`src/rtl/conv_pkg.sv`:
```
// Shared definitions for the convolution window scheduler: FSM state
// encodings, bank-index width helper and window element indexing.
package conv_pkg;

  typedef logic [1:0] state_t;

  localparam state_t ST_IDLE    = 2'd0;
  localparam state_t ST_PRIME   = 2'd1;
  localparam state_t ST_STREAM  = 2'd2;
  localparam state_t ST_RELEASE = 2'd3;

  // Bits needed to index one of nm line-buffer banks.
  function automatic int bank_w(input int nm);
    return $clog2(nm);
  endfunction

  // LSB of window element (r, c): r = 0 is the top row, c = 0 the leftmost column.
  function automatic int win_elem_lsb(input int r, input int c, input int kw, input int pb);
    return (r * kw + c) * pb;
  endfunction

endpackage

```
`src/rtl/conv_win_sched_if.sv`:
```
// Window output channel from the scheduler to the downstream MAC.
// Handshake: a window transfers on every rising clk edge where win_valid and
// win_ready are both 1. While win_valid is 1 and win_ready is 0, win_data and
// win_col hold their values. win_valid never depends on win_ready.
// frame_done is a one-cycle pulse outside the handshake.
interface conv_win_sched_if #(
  parameter int XB = 10,
  parameter int PB = 8,
  parameter int KW = 3
);
  logic                  win_valid;
  logic                  win_ready;
  logic [KW*KW*PB-1:0]   win_data;
  logic [XB-1:0]         win_col;
  logic                  frame_done;

  modport master (output win_valid, output win_data, output win_col, output frame_done,
                  input win_ready);
  modport slave  (input win_valid, input win_data, input win_col, input frame_done,
                  output win_ready);
endinterface

```
`src/rtl/conv_win_shift.sv`:
```
// KW x KW column shift register. Incoming bank-ordered pixels are reordered
// so that row 0 is always the pass's top bank, then shifted in at the right.
module conv_win_shift
  import conv_pkg::*;
#(
  parameter int PB = 8,
  parameter int NM = 4,
  parameter int KW = 3
) (
  input  logic                          clk,
  input  logic                          rst,
  input  logic                          shift_en,
  input  logic [$clog2(NM)-1:0]         top_bank,
  input  logic [NM-1:0][PB-1:0]         mem_data,
  output logic [KW*KW*PB-1:0]           win_data
);
  localparam int BW = bank_w(NM);

  logic [KW-1:0][PB-1:0]         col_in;
  logic [KW-1:0][KW-1:0][PB-1:0] win_d, win_q;

  // Reorder bank outputs into top-to-bottom window rows.
  always_comb begin
    for (int r = 0; r < KW; r++) begin
      col_in[r] = mem_data[top_bank + BW'(r)];
    end
  end

  // Shift all columns left by one and load the new column at the right edge.
  always_comb begin
    win_d = win_q;
    if (shift_en) begin
      for (int r = 0; r < KW; r++) begin
        for (int c = 0; c < KW - 1; c++) begin
          win_d[r][c] = win_q[r][c+1];
        end
        win_d[r][KW-1] = col_in[r];
      end
    end
  end

  // Window register.
  always_ff @(posedge clk or posedge rst) begin
    if (rst) win_q <= '0;
    else     win_q <= win_d;
  end

  // Flatten into the output element layout.
  always_comb begin
    win_data = '0;
    for (int r = 0; r < KW; r++) begin
      for (int c = 0; c < KW; c++) begin
        win_data[win_elem_lsb(r, c, KW, PB) +: PB] = win_q[r][c];
      end
    end
  end

endmodule

```
`src/rtl/conv_win_sched.sv`:
```
// Read-side scheduler for the NM-bank line buffer: waits for KW consecutive
// full banks, sweeps a common column across them to build KW x KW windows,
// then returns consumed banks (one per row, all KW at frame end).
module conv_win_sched
  import conv_pkg::*;
#(
  parameter int XB = 10,
  parameter int YB = 10,
  parameter int PB = 8,
  parameter int NM = 4,
  parameter int KW = 3
) (
  input  logic                          clk,
  input  logic                          rst,
  input  logic [XB-1:0]                 cfg_width,
  input  logic [YB-1:0]                 cfg_height,
  input  logic [NM-1:0]                 mb_full,
  input  logic [NM-1:0][PB-1:0]         mem_data,
  output logic [NM-1:0][XB-1:0]         mb_rd_addr,
  output logic [NM-1:0]                 mem_used,
  conv_win_sched_if.master              win,
  output state_t                        dbg_state,
  output logic [NM-1:0]                 dbg_ready,
  output logic [$clog2(NM)-1:0]         dbg_top_bank,
  output logic [YB-1:0]                 dbg_row_pass
);
  localparam int BW = bank_w(NM);

  state_t          state_d, state_q;
  logic [NM-1:0]   ready_d, ready_q;
  logic [BW-1:0]   top_d, top_q;
  logic [YB-1:0]   row_d, row_q;
  logic [XB-1:0]   col_ptr_d, col_ptr_q;
  logic [XB-1:0]   ld_d, ld_q;
  logic [XB-1:0]   cfg_w_d, cfg_w_q;
  logic [YB-1:0]   cfg_h_d, cfg_h_q;
  logic [XB-1:0]   win_col_d, win_col_q;

  logic [NM-1:0]   pass_mask;
  logic [NM-1:0]   rel_mask;
  logic [XB-1:0]   rd_col;
  logic            shift_en;
  logic            frame_done;
  logic            last_win;
  logic            last_row;
  logic [KW*KW*PB-1:0] win_data_w;

  // Banks belonging to the current pass, in ring order from top_bank.
  always_comb begin
    pass_mask = '0;
    for (int r = 0; r < KW; r++) begin
      pass_mask[top_q + BW'(r)] = 1'b1;
    end
  end

  assign last_win = (win_col_q == cfg_w_q - XB'(KW));
  assign last_row = (row_q == cfg_h_q - YB'(KW));

  // Pass sequencing; in STREAM the read address looks one column ahead on
  // acceptance so the next column's data lands in time for back-to-back windows.
  always_comb begin
    state_d   = state_q;
    top_d     = top_q;
    row_d     = row_q;
    col_ptr_d = col_ptr_q;
    ld_d      = ld_q;
    cfg_w_d   = cfg_w_q;
    cfg_h_d   = cfg_h_q;
    win_col_d = win_col_q;
    rd_col    = '0;
    shift_en  = 1'b0;
    rel_mask  = '0;
    frame_done = 1'b0;
    case (state_q)
      ST_IDLE: begin
        if ((ready_q & pass_mask) == pass_mask) begin
          state_d   = ST_PRIME;
          ld_d      = '0;
          cfg_w_d   = cfg_width;
          cfg_h_d   = cfg_height;
          win_col_d = '0;
        end
      end
      ST_PRIME: begin
        // ld_q doubles as the read column; data for column ld_q-1 is on mem_data.
        rd_col   = ld_q;
        shift_en = (ld_q != '0);
        ld_d     = ld_q + XB'(1);
        if (ld_q == XB'(KW)) begin
          state_d   = ST_STREAM;
          col_ptr_d = XB'(KW);
        end
      end
      ST_STREAM: begin
        rd_col = col_ptr_q;
        if (win.win_ready) begin
          if (last_win) begin
            state_d = ST_RELEASE;
          end else begin
            shift_en  = 1'b1;
            rd_col    = col_ptr_q + XB'(1);
            col_ptr_d = col_ptr_q + XB'(1);
            win_col_d = win_col_q + XB'(1);
          end
        end
      end
      default: begin
        state_d = ST_IDLE;
        if (last_row) begin
          rel_mask   = pass_mask;
          top_d      = top_q + BW'(KW);
          row_d      = '0;
          frame_done = 1'b1;
        end else begin
          rel_mask[top_q] = 1'b1;
          top_d           = top_q + BW'(1);
          row_d           = row_q + YB'(1);
        end
      end
    endcase
  end

  // Ready flags: set by the memory unit, cleared only by our own release.
  assign ready_d = (ready_q | mb_full) & ~rel_mask;

  // State registers.
  always_ff @(posedge clk or posedge rst) begin
    if (rst) begin
      state_q   <= ST_IDLE;
      ready_q   <= '0;
      top_q     <= '0;
      row_q     <= '0;
      col_ptr_q <= '0;
      ld_q      <= '0;
      cfg_w_q   <= '0;
      cfg_h_q   <= '0;
      win_col_q <= '0;
    end else begin
      state_q   <= state_d;
      ready_q   <= ready_d;
      top_q     <= top_d;
      row_q     <= row_d;
      col_ptr_q <= col_ptr_d;
      ld_q      <= ld_d;
      cfg_w_q   <= cfg_w_d;
      cfg_h_q   <= cfg_h_d;
      win_col_q <= win_col_d;
    end
  end

  // Pass banks share the read column; other banks are parked at 0.
  always_comb begin
    for (int i = 0; i < NM; i++) begin
      mb_rd_addr[i] = pass_mask[i] ? rd_col : '0;
    end
  end

  conv_win_shift #(.PB(PB), .NM(NM), .KW(KW)) u_shift (
    .clk      (clk),
    .rst      (rst),
    .shift_en (shift_en),
    .top_bank (top_q),
    .mem_data (mem_data),
    .win_data (win_data_w)
  );

  assign mem_used       = rel_mask;
  assign win.win_valid  = (state_q == ST_STREAM);
  assign win.win_data   = win_data_w;
  assign win.win_col    = win_col_q;
  assign win.frame_done = frame_done;

  assign dbg_state    = state_q;
  assign dbg_ready    = ready_q;
  assign dbg_top_bank = top_q;
  assign dbg_row_pass = row_q;

endmodule

```
`src/flat_wrapper.sv`:
```
// flat-port wrapper written by rule: the top's interface ports become plain ports
module conv_win_sched_flat import conv_pkg::*;
#(
  parameter int XB = 10,
  parameter int YB = 10,
  parameter int PB = 8,
  parameter int NM = 4,
  parameter int KW = 3
)
  (clk, rst, cfg_width, cfg_height, mb_full, mem_data, mb_rd_addr, mem_used, dbg_state, dbg_ready, dbg_top_bank, dbg_row_pass, win_win_valid, win_win_data, win_win_col, win_frame_done, win_win_ready);
  conv_win_sched_if #(.XB(XB), .PB(PB), .KW(KW)) win_i ();
  input  logic clk;
  input  logic rst;
  input  logic [XB-1:0] cfg_width;
  input  logic [YB-1:0] cfg_height;
  input  logic [NM-1:0] mb_full;
  input  logic [NM-1:0][PB-1:0] mem_data;
  output logic [NM-1:0][XB-1:0] mb_rd_addr;
  output logic [NM-1:0] mem_used;
  output state_t dbg_state;
  output logic [NM-1:0] dbg_ready;
  output logic [$clog2(NM)-1:0] dbg_top_bank;
  output logic [YB-1:0] dbg_row_pass;
  output wire logic [$bits(win_i.win_valid)-1:0] win_win_valid;
  output wire logic [$bits(win_i.win_data)-1:0] win_win_data;
  output wire logic [$bits(win_i.win_col)-1:0] win_win_col;
  output wire logic [$bits(win_i.frame_done)-1:0] win_frame_done;
  input wire logic [$bits(win_i.win_ready)-1:0] win_win_ready;
  assign win_win_valid = win_i.win_valid;
  assign win_win_data = win_i.win_data;
  assign win_win_col = win_i.win_col;
  assign win_frame_done = win_i.frame_done;
  assign win_i.win_ready = win_win_ready;
  conv_win_sched #(.XB(XB), .YB(YB), .PB(PB), .NM(NM), .KW(KW)) u_core (.clk(clk), .rst(rst), .cfg_width(cfg_width), .cfg_height(cfg_height), .mb_full(mb_full), .mem_data(mem_data), .mb_rd_addr(mb_rd_addr), .mem_used(mem_used), .win(win_i), .dbg_state(dbg_state), .dbg_ready(dbg_ready), .dbg_top_bank(dbg_top_bank), .dbg_row_pass(dbg_row_pass));
endmodule
```
`config.mk`:
```
export PLATFORM = asap7
export DESIGN_NAME = conv_win_sched_flat
export DESIGN_NICKNAME = d
export VERILOG_FILES = /design/src/rtl/conv_pkg.sv /design/src/rtl/conv_win_sched_if.sv /design/src/rtl/conv_win_shift.sv /design/src/rtl/conv_win_sched.sv /design/src/flat_wrapper.sv
export SDC_FILE = /design/constraint.sdc
export NUM_CORES = 1
export LEC_CHECK = 0
export ABC_AREA = 1
export BUFFER_PORTS_ARGS = -buffer_cell BUFx2_ASAP7_75t_R
export CAP_MARGIN = 40
export CORE_MARGIN = 1
export CORE_UTILIZATION = 40
export CORNER = BC
export DETAILED_ROUTE_END_ITERATION = 6
export GPL_TIMING_DRIVEN = 1
export SYNTH_ARGS = -nofsm -noshare
export SYNTH_HDL_FRONTEND = slang
export SYNTH_SLANG_ARGS = --single-unit
```
`constraint.sdc`:
```
# times in ps, capacitances in fF
create_clock -name clk -period 470 [get_ports clk]
set_clock_uncertainty 10 [all_clocks]
set_input_delay 70.5 -clock clk [delete_from_list [all_inputs] [get_ports clk]]
set_output_delay 70.5 -clock clk [all_outputs]
set_load 2 [all_outputs]
```
==> key figures <==
Timing
  • Worst rel slew slack: 54.2%
  • Max Fclk: 2220 MHz
  • Final slew viol count: 0
  • TNS Setup: 0 ps
  • Fin crit period: 450 ps
  • Number of hold violations in the final report: 0
  • RSZ-0062 raised after global routing: no
  • Worst Tran Pin Value: 147 ps
  • Final setup fails: 0
  • Part of the cycle the worst path needs: 95.7%

Clock network
  • Post-CTS setup repair buffer count: 0
  • CTS tree: built
  • CTS Buffer Depth: 2
  • Hold Buf Count CTS: 0
  • Root Driver: BUFx4
  • CTS buffer count: 17
  • Htree depth: 4
  • Number of gates resized after cts: 0
  • Worst-path clk slew: 13 ps
  • Clk sinks: 140
  • Skew-Pair Late Insertion Delay: 64 ps

Setup path
  • Crit. End Element: output pin
  • Worst path required time: 390 ps
  • Worst reg2reg path endpoint: u_core.u_shift.win_data[63]$_DFFE_PP0P_
  • Worst path cell trace: NAND2x1 -> NOR2x1 -> NAND3x2 -> NOR3x1 -> OAI21x1 -> NOR2x1 -> AOI21x1 -> XOR2x2 -> OR2x2 -> AOI21x1 -> BUFx2
  • WS Path Type: reg2out
  • Worst reg2reg path startpoint: u_core.cfg_w_q[1]$_DFFE_PP0P_
  • Top delay family on crit path: simple AND/OR/NAND/NOR gates
  • Worst Path Arrival: 370 ps
  • Setup crit start: u_core.cfg_w_q[4]$_DFFE_PP0P_
  • CP max stage delay: 55 ps
  • Setup slack, reg-to-reg: 86 ps
  • Critical Path Fanout Max: 9
  • CP Launch Type: flip-flop
  • Slowest-stage cell, CP: DFFASRHQNx1
  • Worst R2R Path Depth: 11
  • CP bufs+invs: 1

Cells and area
  • Layout cell share with drive strength beyond 1: 27.5%
  • Ant. Diodes: 0
  • FF/Latch Area: 53.1 um2
  • Final nets: 1389
  • Final core occ: 49.3%
  • Post-route cell area: 159 um2
  • Area growth, synth to finish: 21.0%
  • Filler cells: 1799
  • Final Non-Filler Cells: 1475
  • Area of the multi-input gates: 66.1 um2

GRT
  • Global-route wire length before repair: 4580 um
  • Largest net degree at the start of global routing: 53
  • Vias in the first global route: 8597
  • GRT Overall Usage: 8.82%
  • Gr ovfl total: 0

Outcome
  • Status: complete, no violations

Synth
  • Yosys cell types: 31
  • Yosys top cell by area: DFFASRHQNx1
  • Async set or reset register ratio after synthesis: 100%
  • Register area share after synthesis: 40.4%
  • Synthesized cell area: 131 um2
  • Avg Cell Area, Syn: 0.132 um2
  • Flops & latches, synth: 140
  • Post-synth top cells: NAND2x1 (176), INVx1 (165), DFFASRHQNx1 (140)
  • Share of the synthesized area in the top cell type: 40.4%
  • Post-synth top flop: DFFASRHQNx1
  • Synthesis Warnings: 1
  • Most numerous cell in the Yosys netlist: NAND2x1
  • Syn Inst Count: 995
  • Largest cells by area after synthesis: DFFASRHQNx1 (40%), NAND2x1 (12%), OAI21x1 (8.6%)

Die
  • FP Rows: 66
  • Initial Util: 40.7%
  • Die X: 20.1 um
  • Die Y: 20.1 um
  • Die area: 405 um2
  • Core Area: 322 um2
  • IO Count: 205

Detailed routing
  • Iteration count of the initial detailed-routing pass: 4
  • M4 wire len: 263 um
  • Routed M2 length: 1210 um
  • Drt total wl: 2940 um
  • Wire length on M3: 1370 um
  • DR DRC count: 0
  • Initial DRC Count: 150
  • Via/cell ratio: 6.50
  • Wirelength per Cell: 2.00 um
  • Via Count: 9593
  • Final ANT Viol Nets: 0
  • Top layer in use: M5

Placed design
  • DP Area: 154 um2
  • Dpl cells: 1440
  • Port bufs: 204
  • Gpl congestion: 0.548
  • Post-DP HPWL: 2280 um

Pwr
  • Power after layout: 3.12 mW
  • PD cells: 19600 nW/um2
  • Max VDD drop: 5.91 mV
  • Leak pwr: 80.5 nW

Job
  • MaxCap Viol Count: 0

Hold path
  • Worst min path class: in2async
==> how the worst max path moves through the flow <==
stage / slack (ps) / to / depth (start not counted)
6_report: 20 / mb_rd_addr[0] / 11
5_1_grt: 3 / mb_rd_addr[0] / 13
4_1_cts: 13 / mb_rd_addr[10] / 11
3_5_place_dp: 83 / mb_rd_addr[10] / 11
3_3_place_gp: 86 / mb_rd_addr[0] / 13
2_1_floorplan: 123 / mb_rd_addr[0] / 10
==> cell families (layout without fill, tap and decap cells) <==
family          Yosys count  count (layout)  share of synthesized area, %
buf+inv                 212             421                          9.22
simple gates            342             342                          23.8
xor+xnor                 34              34                          4.16
compound gates          266             266                          22.4
other cells               1             140                        0.0333
flops                   140             140                          40.4
==> routing by layer <==
layer,vias to the layer above,track usage [%]
M7,-,0
M5,0,2.39
M4,110,2.87
M1,3678,-
M3,527,16.8
M6,0,0
M2,5278,21.3
==> state kept, by name (all words and copies together) (netlist names) <==
signal and count:
u_core.cfg_h_q 10, u_core.cfg_w_q 10, u_core.col_ptr_q 10, u_core.dbg_ready 4, u_core.dbg_row_pass 10, u_core.dbg_state 2, u_core.dbg_top_bank 2, u_core.ld_q 10
u_core.u_shift.win_data 72, u_core.win.win_col 10
==> cells in the final DEF, fill, tap and decap left out <==
| cell | count |
|---|---|
| INVx1 | 164 |
| XNOR2x2 | 5 |
| INVx5 | 4 |
| AND4x1 | 1 |
| AO221x1 | 9 |
| BUFx3 | 14 |
| TIEHIx1 | 140 |
| OR2x2 | 1 |
| AO21x2 | 1 |
| AOI22x1 | 3 |
| NOR3x1 | 4 |
| INVx4 | 3 |
| NOR2x1 | 67 |
| BUFx6f | 3 |
| NAND3x2 | 1 |
| DFFASRHQNx1 | 140 |
| BUFx2 | 205 |
| OAI21x1 | 97 |
| AND2x2 | 55 |
| AOI21x1 | 61 |
| OR4x1 | 5 |
| INVx3 | 6 |
| AO21x1 | 58 |
| AND3x1 | 21 |
| OR5x1 | 1 |
| XNOR2x1 | 1 |
| BUFx10 | 16 |
| BUFx24 | 1 |
| BUFx8 | 1 |
| BUFx4 | 1 |
| NAND2x1 | 176 |
| CKINVDCx5p33 | 1 |
| NAND3x1 | 10 |
| XOR2x2 | 28 |
| BUFx12 | 1 |
| AO32x1 | 14 |
| OA21x2 | 21 |
| AO22x1 | 2 |
| BUFx16f | 1 |
==> report_power, final <==
| part | internal, mW | switching, mW | total, mW | leakage [nW] |
|---|---|---|---|---|
| Combinational | 0.751 | 1.11 | 1.86 | 60.5 |
| Sequential | 0.653 | 0.162 | 0.815 | 15.6 |
| Clock | 0.243 | 0.203 | 0.447 | 4.43 |
==> layout make-up <==
class	instances	share of cell area (%)
clock buffers	20	2.42
clock inverters	12	0.798
inverters	166	4.62
multi-input cells	642	41.6
flip-flops and latches	140	33.4
well taps	132	2.42
tie cells	140	3.85
repair buffers	223	10.9
==> stage by stage <==
step,setup slack [ps],hold slack (ps)
after floorplan,123,26.9
after CTS,12.9,7.83
after global routing,2.82,5.13
after global placement,85.9,27.8
after detailed placement,82.9,28.0
final,20.0,8.94
(Power assumes the default switching activity.)
